$ cat src/rtl/lcd_rgb_rx.sv
// Panel-side receiver for the 16-bit parallel RGB LCD bus: oversamples the bus on sys_clk,
// emits a coordinate-tagged pixel stream and measures the active resolution of each frame.
`timescale 1ns/1ps
module lcd_rgb_rx #(
  parameter int          X_W      = 11,
  parameter int          Y_W      = 11,
  parameter logic        SYNC_POL = 1'b0,
  parameter logic [15:0] PANEL_ID = 16'h0010
) (
  input  logic           sys_clk,
  input  logic           sys_rst_n,
  input  logic           lcd_clk,
  input  logic           lcd_de,
  input  logic           lcd_hs,
  input  logic           lcd_vs,
  input  logic [15:0]    lcd_rgb_in,
  output logic           lcd_rgb_id_oe,
  output logic [15:0]    lcd_rgb_id,
  output logic           pix_valid,
  output logic [15:0]    pix_data,
  output logic [X_W-1:0] pix_x,
  output logic [Y_W-1:0] pix_y,
  output logic           frame_start,
  output logic           line_end,
  output logic           frame_done,
  output logic [X_W-1:0] h_active,
  output logic [Y_W-1:0] v_active,
  output logic           meas_valid,
  output logic           err_line_len
);

  localparam int PIN_W    = 20;
  localparam int PIN_CLK  = 19;
  localparam int PIN_DE   = 18;
  localparam int PIN_HS   = 17;
  localparam int PIN_VS   = 16;

  localparam logic [1:0] ST_WAIT_VS = 2'd0;
  localparam logic [1:0] ST_V_BLANK = 2'd1;
  localparam logic [1:0] ST_ACTIVE  = 2'd2;
  localparam logic [1:0] ST_H_BLANK = 2'd3;

  localparam logic [X_W-1:0] X_MAX = '1;
  localparam logic [Y_W-1:0] Y_MAX = '1;

  logic [PIN_W-1:0] pins;
  logic [PIN_W-1:0] pins_sync;

  assign pins = {lcd_clk, lcd_de, lcd_hs, lcd_vs, lcd_rgb_in};

  // Every pin gets the same two-flop synchronizer so bus and clock stay aligned.
  genvar gi;
  generate
    for (gi = 0; gi < PIN_W; gi++) begin : g_sync
      logic meta_reg;
      logic sync_reg;
      always_ff @(posedge sys_clk or negedge sys_rst_n) begin
        if (!sys_rst_n) begin
          meta_reg <= 1'b0;
          sync_reg <= 1'b0;
        end else begin
          meta_reg <= pins[gi];
          sync_reg <= meta_reg;
        end
      end
      assign pins_sync[gi] = sync_reg;
    end
  endgenerate

  logic        clk_d_reg;
  logic        sample_reg;
  logic        de_reg;
  logic        hs_reg;
  logic        vs_reg;
  logic [15:0] rgb_reg;

  always_ff @(posedge sys_clk or negedge sys_rst_n) begin
    if (!sys_rst_n) begin
      clk_d_reg  <= 1'b0;
      sample_reg <= 1'b0;
      de_reg     <= 1'b0;
      hs_reg     <= 1'b0;
      vs_reg     <= 1'b0;
      rgb_reg    <= '0;
    end else begin
      clk_d_reg  <= pins_sync[PIN_CLK];
      sample_reg <= pins_sync[PIN_CLK] & ~clk_d_reg;
      de_reg     <= pins_sync[PIN_DE];
      hs_reg     <= pins_sync[PIN_HS];
      vs_reg     <= pins_sync[PIN_VS];
      rgb_reg    <= pins_sync[15:0];
    end
  end

  // Lines are delimited by DE; HS is kept aligned with the bus but drives no decoding.
  logic hs_act_unused;
  assign hs_act_unused = (hs_reg == SYNC_POL);

  logic vs_act;
  logic vs_edge;
  logic vs_prev_reg, vs_prev_next;

  assign vs_act  = (vs_reg == SYNC_POL);
  assign vs_edge = sample_reg && vs_act && !vs_prev_reg;

  logic [1:0]     state_reg, state_next;
  logic [X_W-1:0] x_reg, x_next;
  logic [Y_W-1:0] y_reg, y_next;
  logic [X_W-1:0] ref_len_reg, ref_len_next;
  logic           ref_set_reg, ref_set_next;
  logic           err_pend_reg, err_pend_next;

  logic           pix_valid_reg, pix_valid_next;
  logic [15:0]    pix_data_reg, pix_data_next;
  logic [X_W-1:0] pix_x_reg, pix_x_next;
  logic [Y_W-1:0] pix_y_reg, pix_y_next;
  logic           frame_start_reg, frame_start_next;
  logic           line_end_reg, line_end_next;
  logic           frame_done_reg, frame_done_next;
  logic [X_W-1:0] h_active_reg, h_active_next;
  logic [Y_W-1:0] v_active_reg, v_active_next;
  logic           meas_valid_reg, meas_valid_next;
  logic           err_line_len_reg, err_line_len_next;

  always_comb begin
    state_next        = state_reg;
    x_next            = x_reg;
    y_next            = y_reg;
    ref_len_next      = ref_len_reg;
    ref_set_next      = ref_set_reg;
    err_pend_next     = err_pend_reg;
    vs_prev_next      = vs_prev_reg;
    pix_valid_next    = 1'b0;
    pix_data_next     = pix_data_reg;
    pix_x_next        = pix_x_reg;
    pix_y_next        = pix_y_reg;
    frame_start_next  = 1'b0;
    line_end_next     = 1'b0;
    frame_done_next   = 1'b0;
    h_active_next     = h_active_reg;
    v_active_next     = v_active_reg;
    meas_valid_next   = meas_valid_reg;
    err_line_len_next = err_line_len_reg;

    if (sample_reg) begin
      vs_prev_next = vs_act;
      if (state_reg == ST_WAIT_VS) begin
        if (vs_edge) begin
          state_next = ST_V_BLANK;
        end
      end else begin
        // A frame-closing VS takes priority over capturing a pixel on the same sample.
        if (de_reg && !vs_edge) begin
          pix_valid_next   = 1'b1;
          pix_data_next    = rgb_reg;
          pix_x_next       = x_reg;
          pix_y_next       = y_reg;
          frame_start_next = (x_reg == '0) && (y_reg == '0);
          if (x_reg == X_MAX) begin
            err_pend_next = 1'b1;
          end else begin
            x_next = x_reg + 1'b1;
          end
          state_next = ST_ACTIVE;
        end

        if ((state_reg == ST_ACTIVE) && (!de_reg || vs_edge)) begin
          line_end_next = 1'b1;
          x_next        = '0;
          if (y_reg == Y_MAX) begin
            err_pend_next = 1'b1;
          end else begin
            y_next = y_reg + 1'b1;
          end
          if (!ref_set_reg) begin
            ref_len_next = x_reg;
            ref_set_next = 1'b1;
          end else if (x_reg != ref_len_reg) begin
            err_pend_next = 1'b1;
          end
          if (de_reg) begin
            err_pend_next = 1'b1;
          end
          state_next = ST_H_BLANK;
        end

        if (vs_edge) begin
          frame_done_next   = 1'b1;
          v_active_next     = y_next;
          h_active_next     = ref_len_next;
          err_line_len_next = err_pend_next;
          meas_valid_next   = 1'b1;
          x_next            = '0;
          y_next            = '0;
          ref_len_next      = '0;
          ref_set_next      = 1'b0;
          err_pend_next     = 1'b0;
          state_next        = ST_V_BLANK;
        end
      end
    end
  end

  always_ff @(posedge sys_clk or negedge sys_rst_n) begin
    if (!sys_rst_n) begin
      state_reg        <= ST_WAIT_VS;
      x_reg            <= '0;
      y_reg            <= '0;
      ref_len_reg      <= '0;
      ref_set_reg      <= 1'b0;
      err_pend_reg     <= 1'b0;
      // Treated as already active so a VS held through reset is not taken as an edge.
      vs_prev_reg      <= 1'b1;
      pix_valid_reg    <= 1'b0;
      pix_data_reg     <= '0;
      pix_x_reg        <= '0;
      pix_y_reg        <= '0;
      frame_start_reg  <= 1'b0;
      line_end_reg     <= 1'b0;
      frame_done_reg   <= 1'b0;
      h_active_reg     <= '0;
      v_active_reg     <= '0;
      meas_valid_reg   <= 1'b0;
      err_line_len_reg <= 1'b0;
      lcd_rgb_id_oe    <= 1'b0;
    end else begin
      state_reg        <= state_next;
      x_reg            <= x_next;
      y_reg            <= y_next;
      ref_len_reg      <= ref_len_next;
      ref_set_reg      <= ref_set_next;
      err_pend_reg     <= err_pend_next;
      vs_prev_reg      <= vs_prev_next;
      pix_valid_reg    <= pix_valid_next;
      pix_data_reg     <= pix_data_next;
      pix_x_reg        <= pix_x_next;
      pix_y_reg        <= pix_y_next;
      frame_start_reg  <= frame_start_next;
      line_end_reg     <= line_end_next;
      frame_done_reg   <= frame_done_next;
      h_active_reg     <= h_active_next;
      v_active_reg     <= v_active_next;
      meas_valid_reg   <= meas_valid_next;
      err_line_len_reg <= err_line_len_next;
      // Raw pin on purpose: the ID tristate must turn around with the driver's DE.
      lcd_rgb_id_oe    <= ~lcd_de;
    end
  end

  assign lcd_rgb_id   = PANEL_ID;
  assign pix_valid    = pix_valid_reg;
  assign pix_data     = pix_data_reg;
  assign pix_x        = pix_x_reg;
  assign pix_y        = pix_y_reg;
  assign frame_start  = frame_start_reg;
  assign line_end     = line_end_reg;
  assign frame_done   = frame_done_reg;
  assign h_active     = h_active_reg;
  assign v_active     = v_active_reg;
  assign meas_valid   = meas_valid_reg;
  assign err_line_len = err_line_len_reg;

endmodule

$ cat config.mk
export PLATFORM = ihp-sg13g2
export DESIGN_NAME = lcd_rgb_rx
export DESIGN_NICKNAME = d
export VERILOG_FILES = /design/src/rtl/lcd_rgb_rx.sv
export SDC_FILE = /design/constraint.sdc
export NUM_CORES = 1
export LEC_CHECK = 0
export BUFFER_PORTS_ARGS = -buffer_cell sg13g2_buf_2
export CORE_MARGIN = 24
export CORE_UTILIZATION = 50
export DETAILED_ROUTE_END_ITERATION = 12
export PLACE_DENSITY = 0.82
export SETUP_SLACK_MARGIN = 0.05
export SYNTH_ARGS = -nofsm -noshare
export SYNTH_HDL_FRONTEND = slang
export SYNTH_SLANG_ARGS = --single-unit
$ cat constraint.sdc
create_clock -name sys_clk -period 2.36 [get_ports sys_clk]
set_input_delay 0.236 -clock sys_clk [delete_from_list [all_inputs] [get_ports sys_clk]]
set_output_delay 0.236 -clock sys_clk [all_outputs]
set_load 0.1 [all_outputs]
==> results of run 1 <==
## worst reg2reg max path, delay by kind of cell (launching register included)
family                 cells  stage delay (ps)
buffers and inverters      2              410
and+or+nand+nor            2              360
muxes                      2              350
AOI/OAI and AO/OA          1              230
DFF                        1              180
## logic make-up (layout without fill, tap and decap cells)
family	count (synthesis)	count (layout)	share of synthesized area, %
buf+inv	76	236	7.01
flops	163	163	64.9
compound gates	75	75	6.24
other cells	2	16	0.118
simple gates	129	129	9.97
xor+xnor	18	18	2.12
mux	65	65	9.60
## worst paths after layout
kind                                          startpoint                       endpoint  slack [ps]
setup / recovery                        vs_reg$_DFF_PN0_        h_active[9]$_DFFE_PN0P_         700
hold / removal             g_sync[13].meta_reg$_DFF_PN0_  g_sync[13].sync_reg$_DFF_PN0_         190
setup reg to reg                        vs_reg$_DFF_PN0_        h_active[9]$_DFFE_PN0P_         700
hold reg to reg            g_sync[13].meta_reg$_DFF_PN0_  g_sync[13].sync_reg$_DFF_PN0_         190
max in group asynchronous                      sys_rst_n     ref_len_reg[4]$_DFFE_PN0P_        1460
min in group asynchronous                      sys_rst_n          rgb_reg[13]$_DFF_PN0_         250
## cell usage after synthesis
master / instances
nand2_1: 19
nor2_2: 4
nand3_1: 13
xnor2_1: 2
or2_1: 7
tiehi: 1
inv_1: 19
a21oi_2: 2
nor2_1: 19
and3_1: 2
buf_1: 21
nand3b_1: 3
and4_2: 1
nor2b_1: 4
and2_1: 20
nor3_1: 5
nand4_1: 11
nand2_2: 1
a22oi_1: 9
a21oi_1: 16
buf_16: 2
a221oi_1: 1
nor4_2: 1
dfrbpq_1: 163
and2_2: 1
buf_8: 12
mux2_1: 64
and4_1: 2
tielo: 1
nor3_2: 3
xor2_1: 16
o21ai_1: 32
buf_2: 16
nand2b_1: 2
a21o_1: 15
mux2_2: 1
buf_4: 6
nor4_1: 10
or4_1: 1
## final cells by class
type	count	area [um^2]
fill	1088	8970
sequential	163	7990
multi-input combinational	287	3440
timing repair buffer	165	1530
clock buffer	49	1500
tie	16	116
inverter	19	103
clock inverter	3	16.3
## layer usage
metal   share of wire (%)  wire length [um]  global-route usage (%)
Metal2                 54             11500                    17.7
Metal3                 43              9150                    10.6
Metal4                2.7               569                  0.0315
Metal5                  0                 0                       0
## placed cells by master, fill, tap and decap left out, types with 19 or more instances in the layout
cell,n
dfrbpq_1,163
buf_1,58
mux2_1,64
o21ai_1,32
nand2_1,19
buf_2,88
dlygate4sd3_1,19
nor2_1,19
inv_1,22
buf_8,33
and2_1,20
## stage by stage
step           total power [mW]  instances  utilization, %  cell area [um^2]  setup slack [ps]
2_1_floorplan              5.50        542               -             12400              1170
3_3_place_gp               5.72        631            54.4             12900               738
3_5_place_dp               5.75        631            54.4             12900               716
4_1_cts                    8.68        702            62.1             14700               707
5_1_grt                    8.90        702            62.1             14700               574
6_report                   8.63        702            62.1             14700               699
## power by group through the flow
stage | logic [mW] | registers [mW] | clock network, mW
2_1_floorplan | 0.476 | 5.03 | 0
3_3_place_gp | 1.43 | 4.29 | 0
3_5_place_dp | 1.44 | 4.31 | 0
4_1_cts | 1.47 | 4.28 | 2.92
5_1_grt | 1.53 | 4.31 | 3.05
6_report | 1.46 | 4.28 | 2.89
==> results by group, run 1 <==
Floorplan
  – Well Taps: 0
  – Ports: between 100 and 150
  – Core footprint: 23,700 um^2
  – Starting Density: between 50% and 60%
  – Row count: 40
  – Die Height: just over 200 um
  – Die Width: 205 um
  – Die ar.: roughly 42,000 um^2

Synth
  – Synth Cell Area: 12,300 um^2
  – Post-Syn Area per Cell: about 23 um^2
  – Cells after synthesis: between 500 and 600
  – Cell accounting for the most synthesized area: dfrbpq_1
  – Synth top area share: between 60% and 70%
  – Ranking of synthesized cells by area: dfrbpq_1 65%, mux2_1 9.4%, o21ai_1 2.4%
  – Post-synthesis register bit count: 163
  – Sequential area share after synthesis: between 60% and 70%
  – Distinct cell type count after synthesis: 39
  – Yosys warns: 1

Timing
  – Fin crit period: around 1700 ps
  – Setup-failing EPs final: 0
  – Fin crit share: a little over two thirds
  – RSZ-0062 raised after global routing: no
  – Max-fanout violation count: 1
  – Max-slew violations: 0
  – Hold Worst Slack: approximately 190 ps
  – Slew headroom: around four fifths
  – Clock Skew: around 7.4 ps
  – Setup TNS: 0 ps
  – Max Freq: roughly 0.60 GHz
  – Hold Fails Final Rpt: 0
  – Worst slew pin tran: around 470 ps

Finish
  – Layout area overhead: 19.5%
  – Ant diodes: 0
  – Nets: 723
  – Share of layout cells above drive strength 1: between 20% and 30%

Setup path
  – Critical path class: reg2reg
  – Crit-path max cell delay: around 240 ps
  – CP max stage cell: buf_1
  – R2R cell count: 7
  – Worst path cell trace: nand3b_1 -> buf_1 -> a21o_1 -> nor2_2 -> buf_1 -> mux2_1 -> mux2_1
  – Worst endpoint required time: between 2000 and 3000 ps
  – Critical Path AT: around 1900 ps
  – CP endpoint kind: register
  – CP top delay family: buffers and inverters
  – Stages on the worst setup path: 7
  – Startpoint Class: register
  – Crit-path max FO: 8
  – Crit path buf inv count: 2

Global route
  – All-Layer GR Usage: 6.90%
  – First-pass GRT wire length: ~33,000 um
  – GRT overflow: 0
  – Initial antenna violation count: 0
  – Largest net degree at the start of global routing: 17
  – Vias in the first global route: 4,642

Clock network
  – Latest clock arrival within the worst-skew pair: 370 ps
  – Hold Buf Count CTS: 19
  – H-Tree Depth: 5
  – TritonCTS buffer count: between 40 and 50
  – Max Root-Sink Buffers: 3
  – Root Driver: buf_8
  – Worst-path clk slew: ~30 ps
  – TritonCTS clock tree: done
  – Post-CTS setup repair buffer count: 0
  – Cts repair resizes: 0
  – Clock sinks: between 150 and 200

Pwr
  – Reg power frac: between 40% and 50%
  – Psw: around 2.1 mW
  – Static Leak: slightly below 700 nW
  – Clk pwr share: about a third
  – VDD IR-drop max: between 5 and 6 mV
  – Int Power: roughly 6.5 mW
  – Net Sw Frac: between 20% and 30%
  – Comb power frac: 16.9%
  – Pwr/cell area: just under 600 nW/um^2

Route
  – Post-DRT Antenna Nets: 0
  – Routed vias: between 4,000 and 5,000
  – WL final: between 20,000 and 25,000 um
  – Via density: around 6.3
  – DR pass1 iterations: 4
  – Avg WL per Cell: around 30 um
  – First-iteration detailed-routing DRC count: roughly 340
  – Drc violations: 0

Placed design
  – DP Wirelength: ~15,000 um
  – Buffers on Ports: 87
  – Placer congestion estimate: 0.531

Run status
  – Failing checks: max-fanout violations
  – Status: complete, but fails checks

Worst hold path
  – Hold depth: 0
  – Hold Path Class: reg2reg

Job
  – Number of max-cap violations: 0
(Power assumes the default switching activity.)
==> run 2, diff against run 1 <==
clock period = 1.6 ns   (was 2.36 ns; I/O delays follow)
==> results by group, run 2 (synthesis gave the netlist of run 1 again) <==
Setup path
  – CP max stage cell: buf_1
  – CP top delay family: simple AND/OR/NAND/NOR gates
  – Cell mode on critical path: mux2_1
  – Crit-path max FO: 8
  – Worst path cell trace: nand3b_1 -> a21o_1 -> nor2_2 -> buf_1 -> mux2_1 -> mux2_1
  – Critical Path AT: approximately 1700 ps
  – Crit-path max cell delay: 250 ps
  – Crit path buf inv count: 1
  – CP endpoint kind: register
  – Critical path class: reg2reg
  – Startpoint Class: register
  – Worst endpoint required time: approximately 1800 ps

Run status
  – Failing checks: max-fanout violations
  – Status: complete, but fails checks

Route
  – DR pass1 iterations: 4
  – Via density: approximately 6.3
  – First-iteration detailed-routing DRC count: roughly 260
  – Avg WL per Cell: between 20 and 30 um
  – WL final: 21,400 um
  – Drc violations: 0
  – Post-DRT Antenna Nets: 0
  – Routed vias: ~4,500

Floorplan
  – Ports: between 100 and 150
  – Die ar.: 42,000 um^2
  – Row count: 40
  – Well Taps: 0
  – Starting Density: between 50% and 60%
  – Die Width: about 200 um
  – Die Height: 205 um
  – Core footprint: ~24,000 um^2

Timing
  – Slew headroom: a little over four fifths
  – RSZ-0062 raised after global routing: no
  – Fin crit share: between 90% and 100%
  – Max-slew violations: 0
  – Max-fanout violation count: 1
  – Fin crit period: about 1400 ps
  – Hold Fails Final Rpt: 0
  – Max Freq: between 0.6 and 0.7 GHz
  – Clock Skew: between 5 and 6 ps
  – Setup-failing EPs final: 0
  – Setup TNS: 0 ps
  – Worst slew pin tran: about 380 ps

Clock network
  – TritonCTS clock tree: done
  – Clock sinks: around 160
  – TritonCTS buffer count: between 40 and 50
  – Max Root-Sink Buffers: 3
  – H-Tree Depth: 5
  – Worst-path clk slew: 20 ps
  – Root Driver: buf_8
  – Latest clock arrival within the worst-skew pair: 360 ps

Finish
  – Nets: around 740
  – Commonest cells after routing, fill and taps aside: 163 x dfrbpq_1, 97 x buf_2, 64 x mux2_1, 61 x buf_1, 34 x buf_8
  – Commonest non-fill, non-tap cell in the layout: dfrbpq_1
  – Share of layout cells above drive strength 1: a little under a quarter
  – Ant diodes: 0
  – Layout area overhead: 20.5%
  – Final Non-Filler Cells: approximately 700
  – Finished Cell Area: approximately 15,000 um^2

Pwr
  – Static Leak: 675 nW
  – VDD IR-drop max: between 10 and 15 mV
  – Pwr/cell area: about 860 nW/um^2

Placed design
  – Area after DPL: 13,000 um^2
  – DP Wirelength: about 16,000 um
  – Placer congestion estimate: 0.530
  – Inst Count DP: about 640
  – Buffers on Ports: 87

Global route
  – First-pass GRT wire length: roughly 34,000 um
  – Vias in the first global route: approximately 4,700
  – Initial antenna violation count: 0
  – All-Layer GR Usage: ~6.9%
  – Largest net degree at the start of global routing: 17
  – GRT overflow: 0

Job
  – Number of max-cap violations: 0

Worst hold path
  – Hold Path Class: in2async
[run 2: layout make-up]
cell class / instances / area, um^2
inverter: 19 / 103
clock buffer: 49 / 1500
sequential: 163 / 7990
fill: 1095 / 8840
timing repair buffer: 178 / 1660
clock inverter: 3 / 16.3
multi-input combinational: 287 / 3440
tie: 16 / 116
[run 2: path summary, 6_finish.rpt]
path,start,to,slack (ps),depth (start not counted)
max in group asynchronous,sys_rst_n,pix_valid$_DFF_PN0_,960,4
max reg2reg,vs_reg$_DFF_PN0_,h_active[6]$_DFFE_PN0P_,160,6
max,vs_reg$_DFF_PN0_,h_active[6]$_DFFE_PN0P_,160,6
min reg2reg,g_sync[12].sync_reg$_DFF_PN0_,rgb_reg[12]$_DFF_PN0_,190,0
min in group sys_clk,g_sync[12].sync_reg$_DFF_PN0_,rgb_reg[12]$_DFF_PN0_,190,0
min,sys_rst_n,pix_data[8]$_DFFE_PN0P_,160,2
[run 2: timing repair]
item                                   4_1_cts  5_1_grt
resized for setup                            0        1
setup buffers                                0        0
hold buffers                                19        0
setup endpoints to repair                    0        1
endpoints found under the hold margin       20        0
[run 2: routing by layer]
metal	global-route usage (%)	share of wire [%]	wire length (um)	up-vias
Metal3	10.4	42	8990	107
Metal1	-	-	-	2287
Metal5	0	0	0	-
Metal4	0	2.4	519	0
Metal2	18.1	55	11900	2085
[run 2: per-stage QoR]
stage	utilization (%)	hold WS [ps]	setup slack, ps	power [mW]
after floorplan	-	184	412	8.12
after global placement	54.9	184	211	8.46
after detailed placement	54.9	184	160	8.51
after CTS	62.6	146	164	12.8
after global routing	62.6	167	69.0	13.1
final	62.6	161	156	12.7
[run 2: where the power goes]
part | switching [mW] | internal [mW]
sequential | 0.190 | 6.11
clock | 1.28 | 2.96
combinational | 1.66 | 0.531
